===== src/rtl/enemy_wave_ctrl.sv =====
// Enemy wave controller. It spawns four enemies one at a time, tracks which are alive,
// advances the level after each cleared wave, and assigns a random direction to one enemy per frame.
module enemy_wave_ctrl #(
    parameter int SPAWN_GAP_FRAMES = 30,
    parameter int CLEAR_FRAMES     = 60,
    parameter int MAX_LEVEL        = 15
) (
    input  logic        clk,
    input  logic        resetN,
    input  logic        startOfFrame,
    input  logic        startGame,
    input  logic [3:0]  enemyHit,
    input  logic [7:0]  random_in,
    output logic [3:0]  enemyEnable,
    output logic [3:0]  enemyResetN,
    output logic [11:0] randomDir,
    output logic [2:0]  enemiesLeft,
    output logic [3:0]  level,
    output logic        waveClear
);

    localparam int CNT_MAX = (SPAWN_GAP_FRAMES > CLEAR_FRAMES) ? SPAWN_GAP_FRAMES : CLEAR_FRAMES;
    localparam int CNT_W   = ($clog2(CNT_MAX + 1) > 8) ? $clog2(CNT_MAX + 1) : 8;
    localparam logic [CNT_W-1:0] GAP_LAST   = CNT_W'(SPAWN_GAP_FRAMES - 1);
    localparam logic [CNT_W-1:0] CLEAR_LAST = CNT_W'(CLEAR_FRAMES - 1);
    localparam logic [3:0]       LEVEL_MAX  = 4'(MAX_LEVEL);

    typedef enum logic [1:0] {
        IDLE  = 2'd0,
        SPAWN = 2'd1,
        RUN   = 2'd2,
        CLEAR = 2'd3
    } state_t;

    state_t           state_reg;
    logic [1:0]       spawn_idx_reg;
    logic             first_spawn_reg;
    logic [CNT_W-1:0] frame_cnt_reg;
    logic [1:0]       dir_ptr_reg;

    logic             spawn_now;
    logic [3:0]       spawn_mask;
    logic [3:0]       enable_next;
    logic [3:0]       reload_next;
    logic [11:0]      dir_next;

    // The first enemy of a wave appears on the first SPAWN cycle; later ones wait out the gap.
    assign spawn_now = (state_reg == SPAWN) && !startGame &&
                       (first_spawn_reg || (startOfFrame && (frame_cnt_reg == GAP_LAST)));

    genvar gi;
    generate
        for (gi = 0; gi < 4; gi++) begin : g_enemy
            assign spawn_mask[gi]  = spawn_now && (spawn_idx_reg == 2'(gi));
            // A spawn overrides a simultaneous hit; a restart clears everything.
            assign enable_next[gi] = startGame ? 1'b0
                                   : (spawn_mask[gi] | (enemyEnable[gi] & ~enemyHit[gi]));
            assign reload_next[gi] = ~spawn_mask[gi];
            assign dir_next[3*gi +: 3] = (startOfFrame && (dir_ptr_reg == 2'(gi)))
                                       ? ({1'b0, random_in[1:0]} + 3'd1)
                                       : randomDir[3*gi +: 3];
        end
    endgenerate

    assign enemiesLeft = {2'b00, enemyEnable[0]} + {2'b00, enemyEnable[1]}
                       + {2'b00, enemyEnable[2]} + {2'b00, enemyEnable[3]};

    always_ff @(posedge clk or negedge resetN) begin
        if (!resetN) begin
            enemyEnable <= 4'b0000;
            enemyResetN <= 4'b1111;
            randomDir   <= {4{3'd1}};
            dir_ptr_reg <= 2'd0;
        end else begin
            enemyEnable <= enable_next;
            enemyResetN <= reload_next;
            randomDir   <= dir_next;
            if (startOfFrame) begin
                dir_ptr_reg <= dir_ptr_reg + 2'd1;
            end
        end
    end

    always_ff @(posedge clk or negedge resetN) begin
        if (!resetN) begin
            state_reg       <= IDLE;
            spawn_idx_reg   <= 2'd0;
            first_spawn_reg <= 1'b0;
            frame_cnt_reg   <= '0;
            level           <= 4'd1;
            waveClear       <= 1'b0;
        end else if (startGame) begin
            state_reg       <= SPAWN;
            spawn_idx_reg   <= 2'd0;
            first_spawn_reg <= 1'b1;
            frame_cnt_reg   <= '0;
            level           <= 4'd1;
            waveClear       <= 1'b0;
        end else begin
            case (state_reg)
                IDLE: begin
                    level <= 4'd1;
                end
                SPAWN: begin
                    first_spawn_reg <= 1'b0;
                    if (spawn_now) begin
                        spawn_idx_reg <= spawn_idx_reg + 2'd1;
                        frame_cnt_reg <= '0;
                        if (spawn_idx_reg == 2'd3) begin
                            state_reg <= RUN;
                        end
                    end else if (startOfFrame) begin
                        frame_cnt_reg <= frame_cnt_reg + CNT_W'(1);
                    end
                end
                RUN: begin
                    if (enemyEnable == 4'b0000) begin
                        state_reg     <= CLEAR;
                        frame_cnt_reg <= '0;
                        waveClear     <= 1'b1;
                    end
                end
                CLEAR: begin
                    if (startOfFrame) begin
                        if (frame_cnt_reg == CLEAR_LAST) begin
                            state_reg       <= SPAWN;
                            spawn_idx_reg   <= 2'd0;
                            first_spawn_reg <= 1'b1;
                            frame_cnt_reg   <= '0;
                            waveClear       <= 1'b0;
                            if (level < LEVEL_MAX) begin
                                level <= level + 4'd1;
                            end
                        end else begin
                            frame_cnt_reg <= frame_cnt_reg + CNT_W'(1);
                        end
                    end
                end
                default: state_reg <= IDLE;
            endcase
        end
    end

endmodule


===== config.mk =====
export PLATFORM = asap7
export DESIGN_NAME = enemy_wave_ctrl
export DESIGN_NICKNAME = d
export VERILOG_FILES = /design/src/rtl/enemy_wave_ctrl.sv
export SDC_FILE = /design/constraint.sdc
export NUM_CORES = 1
export LEC_CHECK = 0
export BUFFER_PORTS_ARGS = -buffer_cell BUFx2_ASAP7_75t_R
export CAP_MARGIN = 20
export CELL_PAD_IN_SITES_DETAIL_PLACEMENT = 1
export CELL_PAD_IN_SITES_GLOBAL_PLACEMENT = 2
export CORE_MARGIN = 0.75
export CORE_UTILIZATION = 37
export CORNER = WC
export DETAILED_ROUTE_END_ITERATION = 10
export PLACE_DENSITY_LB_ADDON = 0.1
export SETUP_SLACK_MARGIN = 20.0
export SYNTH_ARGS = -nofsm -noshare
export SYNTH_HDL_FRONTEND = slang
export SYNTH_SLANG_ARGS = --single-unit

===== constraint.sdc =====
# times in ps, capacitances in fF
create_clock -name clk -period 545 [get_ports clk]
set_input_delay 27.25 -clock clk [delete_from_list [all_inputs] [get_ports clk]]
set_output_delay 27.25 -clock clk [all_outputs]
set_load 1 [all_outputs]

; ---- Word-level counts from Yosys, hierarchy flattened
; Index checks and enable logic that the tools add are counted.
[op_classes]
addsub = 8
multipliers = 0
div_mod_pow = 0
order_cmp = 1
eq_ne = 18
n_shift = 0
mux = 37
bitwise_logic = 16
reduce_logical = 27
[ops]
columns = operator, n
row1 = 8-bit two-way mux, 6
row2 = 8-bit case mux with 3 select lines, 1
row3 = 2-bit two-way mux, 10
row4 = 4-bit two-way mux, 4
row5 = 4-bit AND reduction, 4
row6 = 3-bit != test (second input constant), 5
row7 = 2-bit == test (second input constant), 6
row8 = 1-bit logical AND, 11
row9 = 1-bit two-way mux, 11
row10 = 3-bit nonzero test, 3
row11 = 8-bit by 1-bit adder with 8-bit output (second input constant), 1
row12 = 8-bit by 5-bit == test with 1-bit output (second input constant), 1
row13 = 8-bit by 6-bit == test with 1-bit output (second input constant), 1
row14 = 1-bit inverter, 8
row15 = 4-bit case mux with 2 select lines, 1
row16 = 2-bit by 1-bit == test with 1-bit output (second input constant), 3
row17 = 2-bit logical NOT, 3
row18 = 2-bit case mux with 3 select lines, 1
row19 = 6-bit AND reduction, 1
row20 = 2-bit by 1-bit adder with 2-bit output (second input constant), 2
row21 = 4-bit by 1-bit adder with 4-bit output (second input constant), 1
row22 = 1-bit bitwise AND, 4
row23 = 4-bit logical NOT, 1
row24 = 4-bit < comparator (second input constant), 1
row25 = other kinds (13), 17
[word_totals]
reg_bits = 40
latch_bits = 0
mem_bits_rw = 0
romBits = 0
in_bits = 16
output_inout_bits = 28
elab_cells = 120
n_memories = 0

; ---- Depth between registers and ports, before layout
; Gate-level depths: netlist of run 1.
[depth]
ltp_word = 7
ltp_mapped = 9

; ---- Worst setup path after synthesis of run 1
; OpenSTA, ideal clock, no wires.
[synth_path]
path_type = flip-flop to flip-flop
from = reg frame_cnt_reg[0]
to = reg frame_cnt_reg[3]
setup_time_ps = 10.9
t_arrival_ps = 411.8
t_required_ps = 534.1
slack_ps = 122.3
path_stages_with_launch = 9
n_path_buf = 2
period_less_slack_ps = 422.7
path_cell_list = DFFASRHQNx1 -> INVx1 -> AND5x1 -> AOI211x1 -> OA21x2 -> BUFx6f -> AO21x1 -> AO32x1 -> BUFx3
[synth_between]
elab_chain_cells = 7
elab_cells_between_ends = 14
classes_between = 1 x add/sub / 3 x eq/ne / 6 x mux / 4 x reduce/logical
[synth_rtl]
columns = element, line
row1 = "start, declared", 38  ; logic [CNT_W-1:0] frame_cnt_reg;
row2 = "start signal, assigned", 113  ; frame_cnt_reg <= frame_cnt_reg + CNT_W'(1);
row3 = "start signal, assigned", 135  ; frame_cnt_reg <= frame_cnt_reg + CNT_W'(1);
row4 = "parallel branches: the longest is 7 deep, another holds 8-bit by 1-bit adder with 8-bit output", --
; Parallel ways; which one is timed is not known. The select of a mux whose other input is x is not followed.
; A chain may end at the register's enable or synchronous reset.

; ---- Worst setup path in the final report of run 1
[layout_path]
from = reg frame_cnt_reg[0]
to = reg enemyEnable[3]
[layout_between]
elab_chain_cells = 7
[layout_rtl]
columns = element, line
row1 = 8-bit by 5-bit == test with 1-bit output, 49  ; (first_spawn_reg || (startOfFrame && (frame_cnt_reg == GAP_LAST)));
row2 = 1-bit logical AND, 49
row3 = 1-bit logical OR, 49
row4 = 1-bit logical AND, 48  ; assign spawn_now = (state_reg == SPAWN) && !startGame &&
row5 = 1-bit logical AND, 54  ; assign spawn_mask[gi] = spawn_now && (spawn_idx_reg == 2'(gi));
row6 = 1-bit OR, 57  ; : (spawn_mask[gi] | (enemyEnable[gi] & ~enemyHit[gi]));
row7 = 1-bit two-way mux, 56  ; assign enable_next[gi] = startGame ? 1'b0
row8 = net enable_next[3], 43  ; logic [3:0] enable_next;
row9 = "end signal, assigned", 75  ; enemyEnable <= enable_next;
row10 = "end, declared", 14  ; output logic [3:0] enemyEnable,
; The timed path passes the listed nets, and every way through them passes these cells.

==> impl_results.rst, run 1 <==
.. list-table::
   :header-rows: 1

   * - Metric
     - Value
   * - Result of the run
     - finished clean
   * - Dpl hpwl
     - 434.9 um
   * - Share of the core filled with cells in the final layout
     - 46.51%
   * - Grt total ovfl
     - 0
   * - Startpoint type of the worst setup path
     - register
   * - Drt first-iter violations
     - 46
   * - Area fraction of the dominant cell type after synthesis
     - approximately 48%
   * - Top-Level Pins
     - 44
   * - Number of vias per cell
     - 5.804
   * - Combined global-route utilization of all metal layers
     - 6.989%
   * - Clock slew seen by the registers of the worst setup and hold paths
     - roughly 57 ps
   * - Placement Setup Slack
     - 120.5 ps
   * - Logic depth of the worst path, buffers included
     - 7
   * - Fraction of synthesis flops using an asynchronous set or reset pin
     - 100.0%
   * - Clock Root Buffer
     - BUFx2_ASAP7_75t_R
   * - Largest net degree at the start of global routing
     - 31
   * - Final Net Count
     - 340
   * - Unrepaired setup endpoints after global routing
     - no
   * - Buffer and inverter count on the worst path
     - 2
   * - Max IR drop VDD
     - around 0.0016 V
   * - Final TNS setup
     - 0 ps
   * - DIE HEIGHT
     - about 11 um
   * - Portion of the post-synthesis area used by sequential elements
     - 47.62%
   * - Number of flip-flops in the largest register
     - 12
   * - Share of post-route cells with drive strength above 1
     - 32.00%
   * - DRT Pass-1 Iters
     - 2
   * - Count of input and output buffers
     - 37
   * - Cell variety after synth
     - 30
   * - Cts bufs inserted
     - 5
   * - Hold crit path type
     - in2async
   * - Total of warnings raised by yosys
     - 1
   * - Critical path class
     - reg2reg
   * - Post-layout power
     - 0.0002284 W
   * - CP Max Fanout
     - 5
   * - Number of nets still failing antenna checks after routing
     - 0
   * - Count of endpoints failing setup in the final report
     - 0
   * - Maxcap violations
     - 0
   * - Ranking of synthesized cells by instance count
     - 46 x INVx1_ASAP7_75t_R, 40 x DFFASRHQNx1_ASAP7_75t_R, 19 x AO21x1_ASAP7_75t_R, 17 x OA21x2_ASAP7_75t_R, 14 x NOR2x1_ASAP7_75t_R
   * - Total power density per cell area
     - 5794 nW/um2
   * - Max-slew violation count
     - 0
   * - Minimum setup slack in the final design
     - just under 90 ps
   * - Clock tree from TritonCTS
     - done
   * - Core footprint
     - 84.77 um2
   * - H-Tree Level Count
     - 2
   * - Skew final
     - 8.898 ps
   * - Standard cell with the maximum stage delay on the critical path
     - DFFASRHQNx1_ASAP7_75t_R
   * - Routed wire length
     - 599 um
   * - Diode count
     - 0
   * - Setup crit end kind
     - register
   * - Mapped cell area
     - 31.84 um2
   * - Register bit total from synthesis
     - 40
   * - Vias in the first global route
     - between 2000 and 2500
   * - Number of setup buffers added after CTS
     - 0
   * - Max_slew headroom
     - 28.95%
   * - Largest area contributor in the synthesized netlist
     - DFFASRHQNx1_ASAP7_75t_R
   * - Critical path, cell by cell
     - INVx1 > AND5x1 > AOI21x1 > OR3x1 > OA21x2 > NOR2x1 > BUFx2
   * - Synth top area cells
     - DFFASRHQNx1_ASAP7_75t_R 48%, INVx1_ASAP7_75t_R 6.3%, OA21x2_ASAP7_75t_R 5.4%
   * - Synthesized area per cell
     - roughly 0.14 um2
   * - Final Critical Period
     - 458.0 ps
   * - Number of core rows
     - 34
   * - Count of endpoints failing hold in the final timing report
     - 0
   * - Most used flip-flop cell after synthesis
     - DFFASRHQNx1_ASAP7_75t_R
   * - First-pass GRT wire length
     - slightly above 1000 um
   * - Final worst path period share
     - 84.05%
   * - Total Die Area
     - 116.1 um2
   * - Detailed-route wire length per cell
     - 1.524 um
   * - DRC violation count after routing
     - 0
   * - Via count
     - 2281
   * - Worst r2r path cells
     - 7
   * - Static power due to leakage
     - 383.9 nW
   * - Layout fillers
     - 600
   * - Clock latency at the later pin of the worst-skew pair
     - 80 ps
   * - CP delay by family, top
     - simple AND/OR/NAND/NOR gates
   * - Data required time at the worst endpoint
     - 599 ps
   * - Maximum buffer depth of the clock tree
     - 2
   * - Area taken by multi-input logic gates
     - around 14 um2
   * - Final weighted congestion in routability-driven placement
     - 0.5208
   * - Combined flip-flop and latch cell area
     - about 15 um2
   * - Chip width
     - approximately 11 um
   * - Synthesized netlist cell count
     - 233
   * - Post-synthesis to final-layout area growth
     - 23.81%
   * - Cell with the most instances after synthesis
     - INVx1_ASAP7_75t_R
   * - Effective utilization at floorplan
     - a little under two fifths
   * - Number of sinks on the clock net
     - 40
   * - Delay of the slowest cell on the worst path
     - 127 ps
   * - Measured slew at the worst slew-check pin
     - 227.3 ps
   * - Timing-limited maximum frequency
     - 2.183 GHz
   * - Arrival time reported for the critical path endpoint
     - 512 ps
## report_power, final
group	leakage, nW	switching [W]	internal, W
clock	12.4	0.0000223	0.0000176
combinational	280	0.0000434	0.0000476
sequential	91.7	0.0000146	0.0000824
total	384	0.0000803	0.000148
## path summary, 6_finish.rpt
check	start	to	slack (ps)
worst min register to register	randomDir[8]$_DFFE_PN0P_	randomDir[8]$_DFFE_PN0P_	81
min in group clk	random_in[1]	randomDir[2]$_DFFE_PN0P_	7
max in group asynchronous	resetN	dir_ptr_reg[1]$_DFFE_PN0P_	388
worst max-delay path	frame_cnt_reg[0]$_DFFE_PN0P_	enemyEnable[3]$_DFF_PN0_	87
worst max register to register	frame_cnt_reg[0]$_DFFE_PN0P_	enemyEnable[3]$_DFF_PN0_	87
worst min-delay path	resetN	enemyEnable[2]$_DFF_PN0_	3
## area by class of cell
cell class / instances / area share (%)
Inverter: 46 / 5.104
Sequential cell: 40 / 38.46
Multi-Input combinational cell: 137 / 34.99
Tie cell: 40 / 4.438
Clock inverter: 1 / 0.1849
Timing Repair Buffer: 54 / 9.985
Tap cell: 68 / 5.030
Clock buffer: 7 / 1.812
## kinds of logic (layout without fill, tap and decap cells)
group / count (synthesis) / in the layout / share of synthesized area (%)
compound gates: 56 / 56 / 18.91
xor+xnor: 5 / 5 / 2.518
fa+ha+maj: 1 / 1 / 0.4121
buf+inv: 55 / 108 / 8.929
flops: 40 / 40 / 47.62
other cells: 1 / 40 / 0.1374
simple gates: 75 / 75 / 21.47
## layer usage
metal | routed length [um] | vias up | track usage [%]
M4 | 39 | 21 | 2.176
M5 | 18 | 0 | 2.114
M3 | 291 | 78 | 14.27
M2 | 250 | 1283 | 15.57
M7 | 0 | - | 0
M1 | - | 899 | -
M6 | 0 | 0 | 0
## per-stage QoR
stage / cell area (um2) / std cells / hold slack [ps]
after detailed placement: 37.47 / 369 / 68.89
after floorplan: 33.55 / 272 / -15.59
after global routing: 39.42 / 393 / 3.158
final: 39.42 / 393 / 3.414
after global placement: 37.47 / 369 / 68.42
after CTS: 39.42 / 393 / 0.5425
## placed cells by master, fill, tap and decap left out, drive strengths merged, types with 8 or more instances in the layout
master	synthesis	final
AO21	19	19
NOR2	14	14
OR3	13	13
DFFASRHQN	40	40
AND3	8	8
BUF	9	61
TIEHI	1	40
INV	46	47
AND2	12	12
OA21	17	17
NAND2	13	13
## repair_timing
action,CTS,global route
resized for setup,0,0
endpoints found under the hold margin,28,0
hold buffers,16,0
Note: power is estimated with default switching activity, not from simulation.
==> inputs of run 2 (changes only) <==
CORE_UTILIZATION = 33   (was 37)
clock period = 411 ps   (was 545 ps; I/O delays follow)
==> run 2 against run 1 <==
Compared with the run above:
- routed wire length rose by 13%
- sequential power rose by 29%
- worst hold slack improved by 1.1 ps
- sequential share of layout area fell by 3.3 points
- global-route usage fell by 0.27 points
- first-iteration DRC count fell by 41%
- maximum frequency rose by 17%
- combinational power rose by 54%
- clock-buffer cell count did not move
==> impl_results.rst, run 2 (synthesis gave the netlist of run 1 again) <==
.. list-table::
   :header-rows: 1

   * - Metric
     - Value
   * - First-pass GRT wire length
     - 1085 um (+6.0%)
   * - WL M4
     - 40 um (+2.6%)
   * - Unrepaired setup endpoints after global routing
     - yes
   * - Clock Root Buffer
     - BUFx2_ASAP7_75t_R
   * - Clock latency at the later pin of the worst-skew pair
     - 79 ps (-2 ps)
   * - Clock tree from TritonCTS
     - done
   * - H-Tree Level Count
     - 2 (unchanged)
   * - CP delay by family, top
     - flip-flops
   * - Critical path class
     - reg2reg
   * - Buffer and inverter count on the worst path
     - 1 (-1)
   * - Static power due to leakage
     - 457.1 nW (+19%)
   * - Critical path, cell by cell
     - BUFx2 > OR3x1 > AO21x2 > NAND2x1 > OR2x2 > OA21x2
   * - Worst hold start
     - random_in[0]
   * - DRT Pass-1 Iters
     - 2 (unchanged)
   * - Number of core rows
     - 36 (+5.9%)
   * - Total Die Area
     - 128.2 um2 (+10%)
   * - Wire length on M2
     - 297 um (+19%)
   * - Delay of the slowest cell on the worst path
     - 121 ps (-5 ps)
   * - Detailed-routed wire length on M3
     - 324 um (+11%)
   * - Measured slew at the worst slew-check pin
     - 115.8 ps (-111.5 ps)
   * - Chip width
     - 11.32 um (+5.1%)
   * - Routed wire length
     - 678 um (+13%)
   * - Placement Setup Slack
     - 7.710 ps (-112.8 ps)
   * - CP Max Fanout
     - 7 (+2)
   * - Maxcap violations
     - 0 (unchanged)
   * - DIE HEIGHT
     - 11.32 um (+5.1%)
   * - Number of vias per cell
     - 5.643 (-2.8%)
   * - Via count
     - 2466 (+8.1%)
   * - Effective utilization at floorplan
     - 33.52% (-4.0 points)
   * - Share of the core filled with cells in the final layout
     - 45.41% (-1.1 points)
   * - Final worst path period share
     - 95.10% (+11 points)
   * - Launch point of the critical path
     - state_reg[0]$_DFFE_PN0P_
   * - Max_slew headroom
     - 63.80% (+35 points)
   * - Grt total ovfl
     - 0 (unchanged)
   * - Total power density per cell area
     - 7333 nW/um2 (+27%)
   * - Number of flip-flops in the largest register
     - 12 (unchanged)
   * - Drt first-iter violations
     - 27 (-41%)
   * - Arrival time reported for the critical path endpoint
     - 443 ps (-69 ps)
   * - Number of nets still failing antenna checks after routing
     - 0 (unchanged)
   * - Skew final
     - 7.662 ps (-1.236 ps)
   * - Combined global-route utilization of all metal layers
     - 6.724% (-0.27 points)
   * - Count of input and output buffers
     - 37 (unchanged)
   * - Number of sinks on the clock net
     - 40 (unchanged)
   * - Final Net Count
     - 381 (+12%)
   * - Leading cell types in the layout, fill and taps excluded
     - 88 x BUFx2_ASAP7_75t_R, 44 x INVx1_ASAP7_75t_R, 40 x DFFASRHQNx1_ASAP7_75t_R, 40 x TIEHIx1_ASAP7_75t_R
   * - Count of endpoints failing setup in the final report
     - 0 (unchanged)
   * - Share of post-route cells with drive strength above 1
     - 41.37% (+9.4 points)
   * - Top-Level Pins
     - 44 (unchanged)
   * - Clock slew seen by the registers of the worst setup and hold paths
     - 54 ps (-3 ps)
   * - Core footprint
     - 95.00 um2 (+12%)
   * - Detailed-route wire length per cell
     - 1.551 um (+1.8%)
   * - Vias in the first global route
     - 2271 (-0.18%)
   * - Largest net degree at the start of global routing
     - 15 (-52%)
   * - Setup crit end kind
     - register
   * - Diode count
     - 0 (unchanged)
   * - Standard cell with the maximum stage delay on the critical path
     - DFFASRHQNx1_ASAP7_75t_R
   * - Max IR drop VDD
     - 0.002296 V (+40%)
   * - Maximum buffer depth of the clock tree
     - 2 (unchanged)
   * - Leading cell type in the layout, fill and taps excluded
     - BUFx2_ASAP7_75t_R
   * - Final Critical Period
     - 390.9 ps (-67.18 ps)
   * - Hold crit path type
     - in2reg
   * - Count of endpoints failing hold in the final timing report
     - 0 (unchanged)
   * - Max-slew violation count
     - 0 (unchanged)
   * - Critical R2R Launch
     - state_reg[0]$_DFFE_PN0P_
   * - Data required time at the worst endpoint
     - 463 ps (-136 ps)
   * - Result of the run
     - finished clean
   * - Timing-limited maximum frequency
     - 2.558 GHz (+17%)
   * - Post-synthesis to final-layout area growth
     - 35.48%
   * - Minimum setup slack in the final design
     - 20.13 ps (-66.82 ps)
   * - Final weighted congestion in routability-driven placement
     - 0.5411 (+3.9%)
   * - Startpoint type of the worst setup path
     - register
   * - DRC violation count after routing
     - 0 (unchanged)
   * - Dpl hpwl
     - 482 um (+11%)
   * - Cts bufs inserted
     - 5 (unchanged)
run 2: cell count changes in the layout (fill, tap and decap cells not counted), sizes merged:
| cell | before | now |
|---|---|---|
| OA21 | 17 | 18 |
| BUF | 61 | 101 |
| INV | 47 | 46 |
run 2: routing by layer:
layer | track usage, % | part of all wire, %
M7 | 0 | 0
M6 | 0 | 0
M5 | 1.668 | 2.2
M4 | 1.993 | 5.9
M3 | 12.73 | 48
M2 | 16.57 | 44
run 2: layout make-up:
| class | instances | area [um2] |
|---|---|---|
| Clock buffer | 7 | 0.7144 |
| Sequential cell | 40 | 15.16 |
| Fill cell | 682 | 51.86 |
| Timing Repair Buffer | 94 | 7.071 |
| Inverter | 46 | 2.041 |
| Tie cell | 40 | 1.750 |
| Tap cell | 72 | 2.100 |
| Multi-Input combinational cell | 138 | 14.30 |
run 2: path summary, 6_finish.rpt:
path                                                 end  slack, ps  depth (start not counted)
worst max-delay path                level[0]$_DFFE_PN1P_         20                          6
worst min-delay path            randomDir[3]$_DFFE_PN1P_          4                          4
worst max register to register      level[0]$_DFFE_PN1P_         20                          6
worst min register to register  randomDir[8]$_DFFE_PN0P_         83                          1
max in group asynchronous           level[1]$_DFFE_PN0P_        266                          5
min in group asynchronous       enemyResetN[1]$_DFF_PN1_         24                          4
run 2: worst register-to-register path, stage delays in order (launching register included):
cell	delay (ps)
DFFASRHQNx1_ASAP7_75t_R	121
BUFx2_ASAP7_75t_R	44
OR3x1_ASAP7_75t_R	46
AO21x2_ASAP7_75t_R	54
NAND2x1_ASAP7_75t_R	26
OR2x2_ASAP7_75t_R	41
OA21x2_ASAP7_75t_R	33
run 2: repair_timing:
item	CTS	global route
hold buffers	12	2
endpoints found under the hold margin	30	4
pin swaps	9	21
gates resized for setup	2	16
setup buffers	8	11
gates cloned	1	0
setup endpoints to repair	16	17
run 2: report_power, final:
group | switching (W) | internal [W] | leakage, nW
Clock | 0.0000278 | 0.0000225 | 11.3
Combinational | 0.0000655 | 0.0000750 | 354
Sequential | 0.0000159 | 0.000109 | 91.7
Total | 0.000109 | 0.000207 | 457
run 2: metrics by stage:
stage                      TNS (ps)  cell area [um2]  hold WS, ps  power (W)  cells
final                             0            43.14        4.487  0.0003164    437
after CTS                         0            41.86       0.3015  0.0003129    424
after global routing              0            43.14       0.6903  0.0003316    437
after global placement            0            39.44        62.99  0.0002552    396
after floorplan           -0.001082            33.77       -22.29  0.0002212    272
after detailed placement          0            39.44        63.17  0.0002562    396
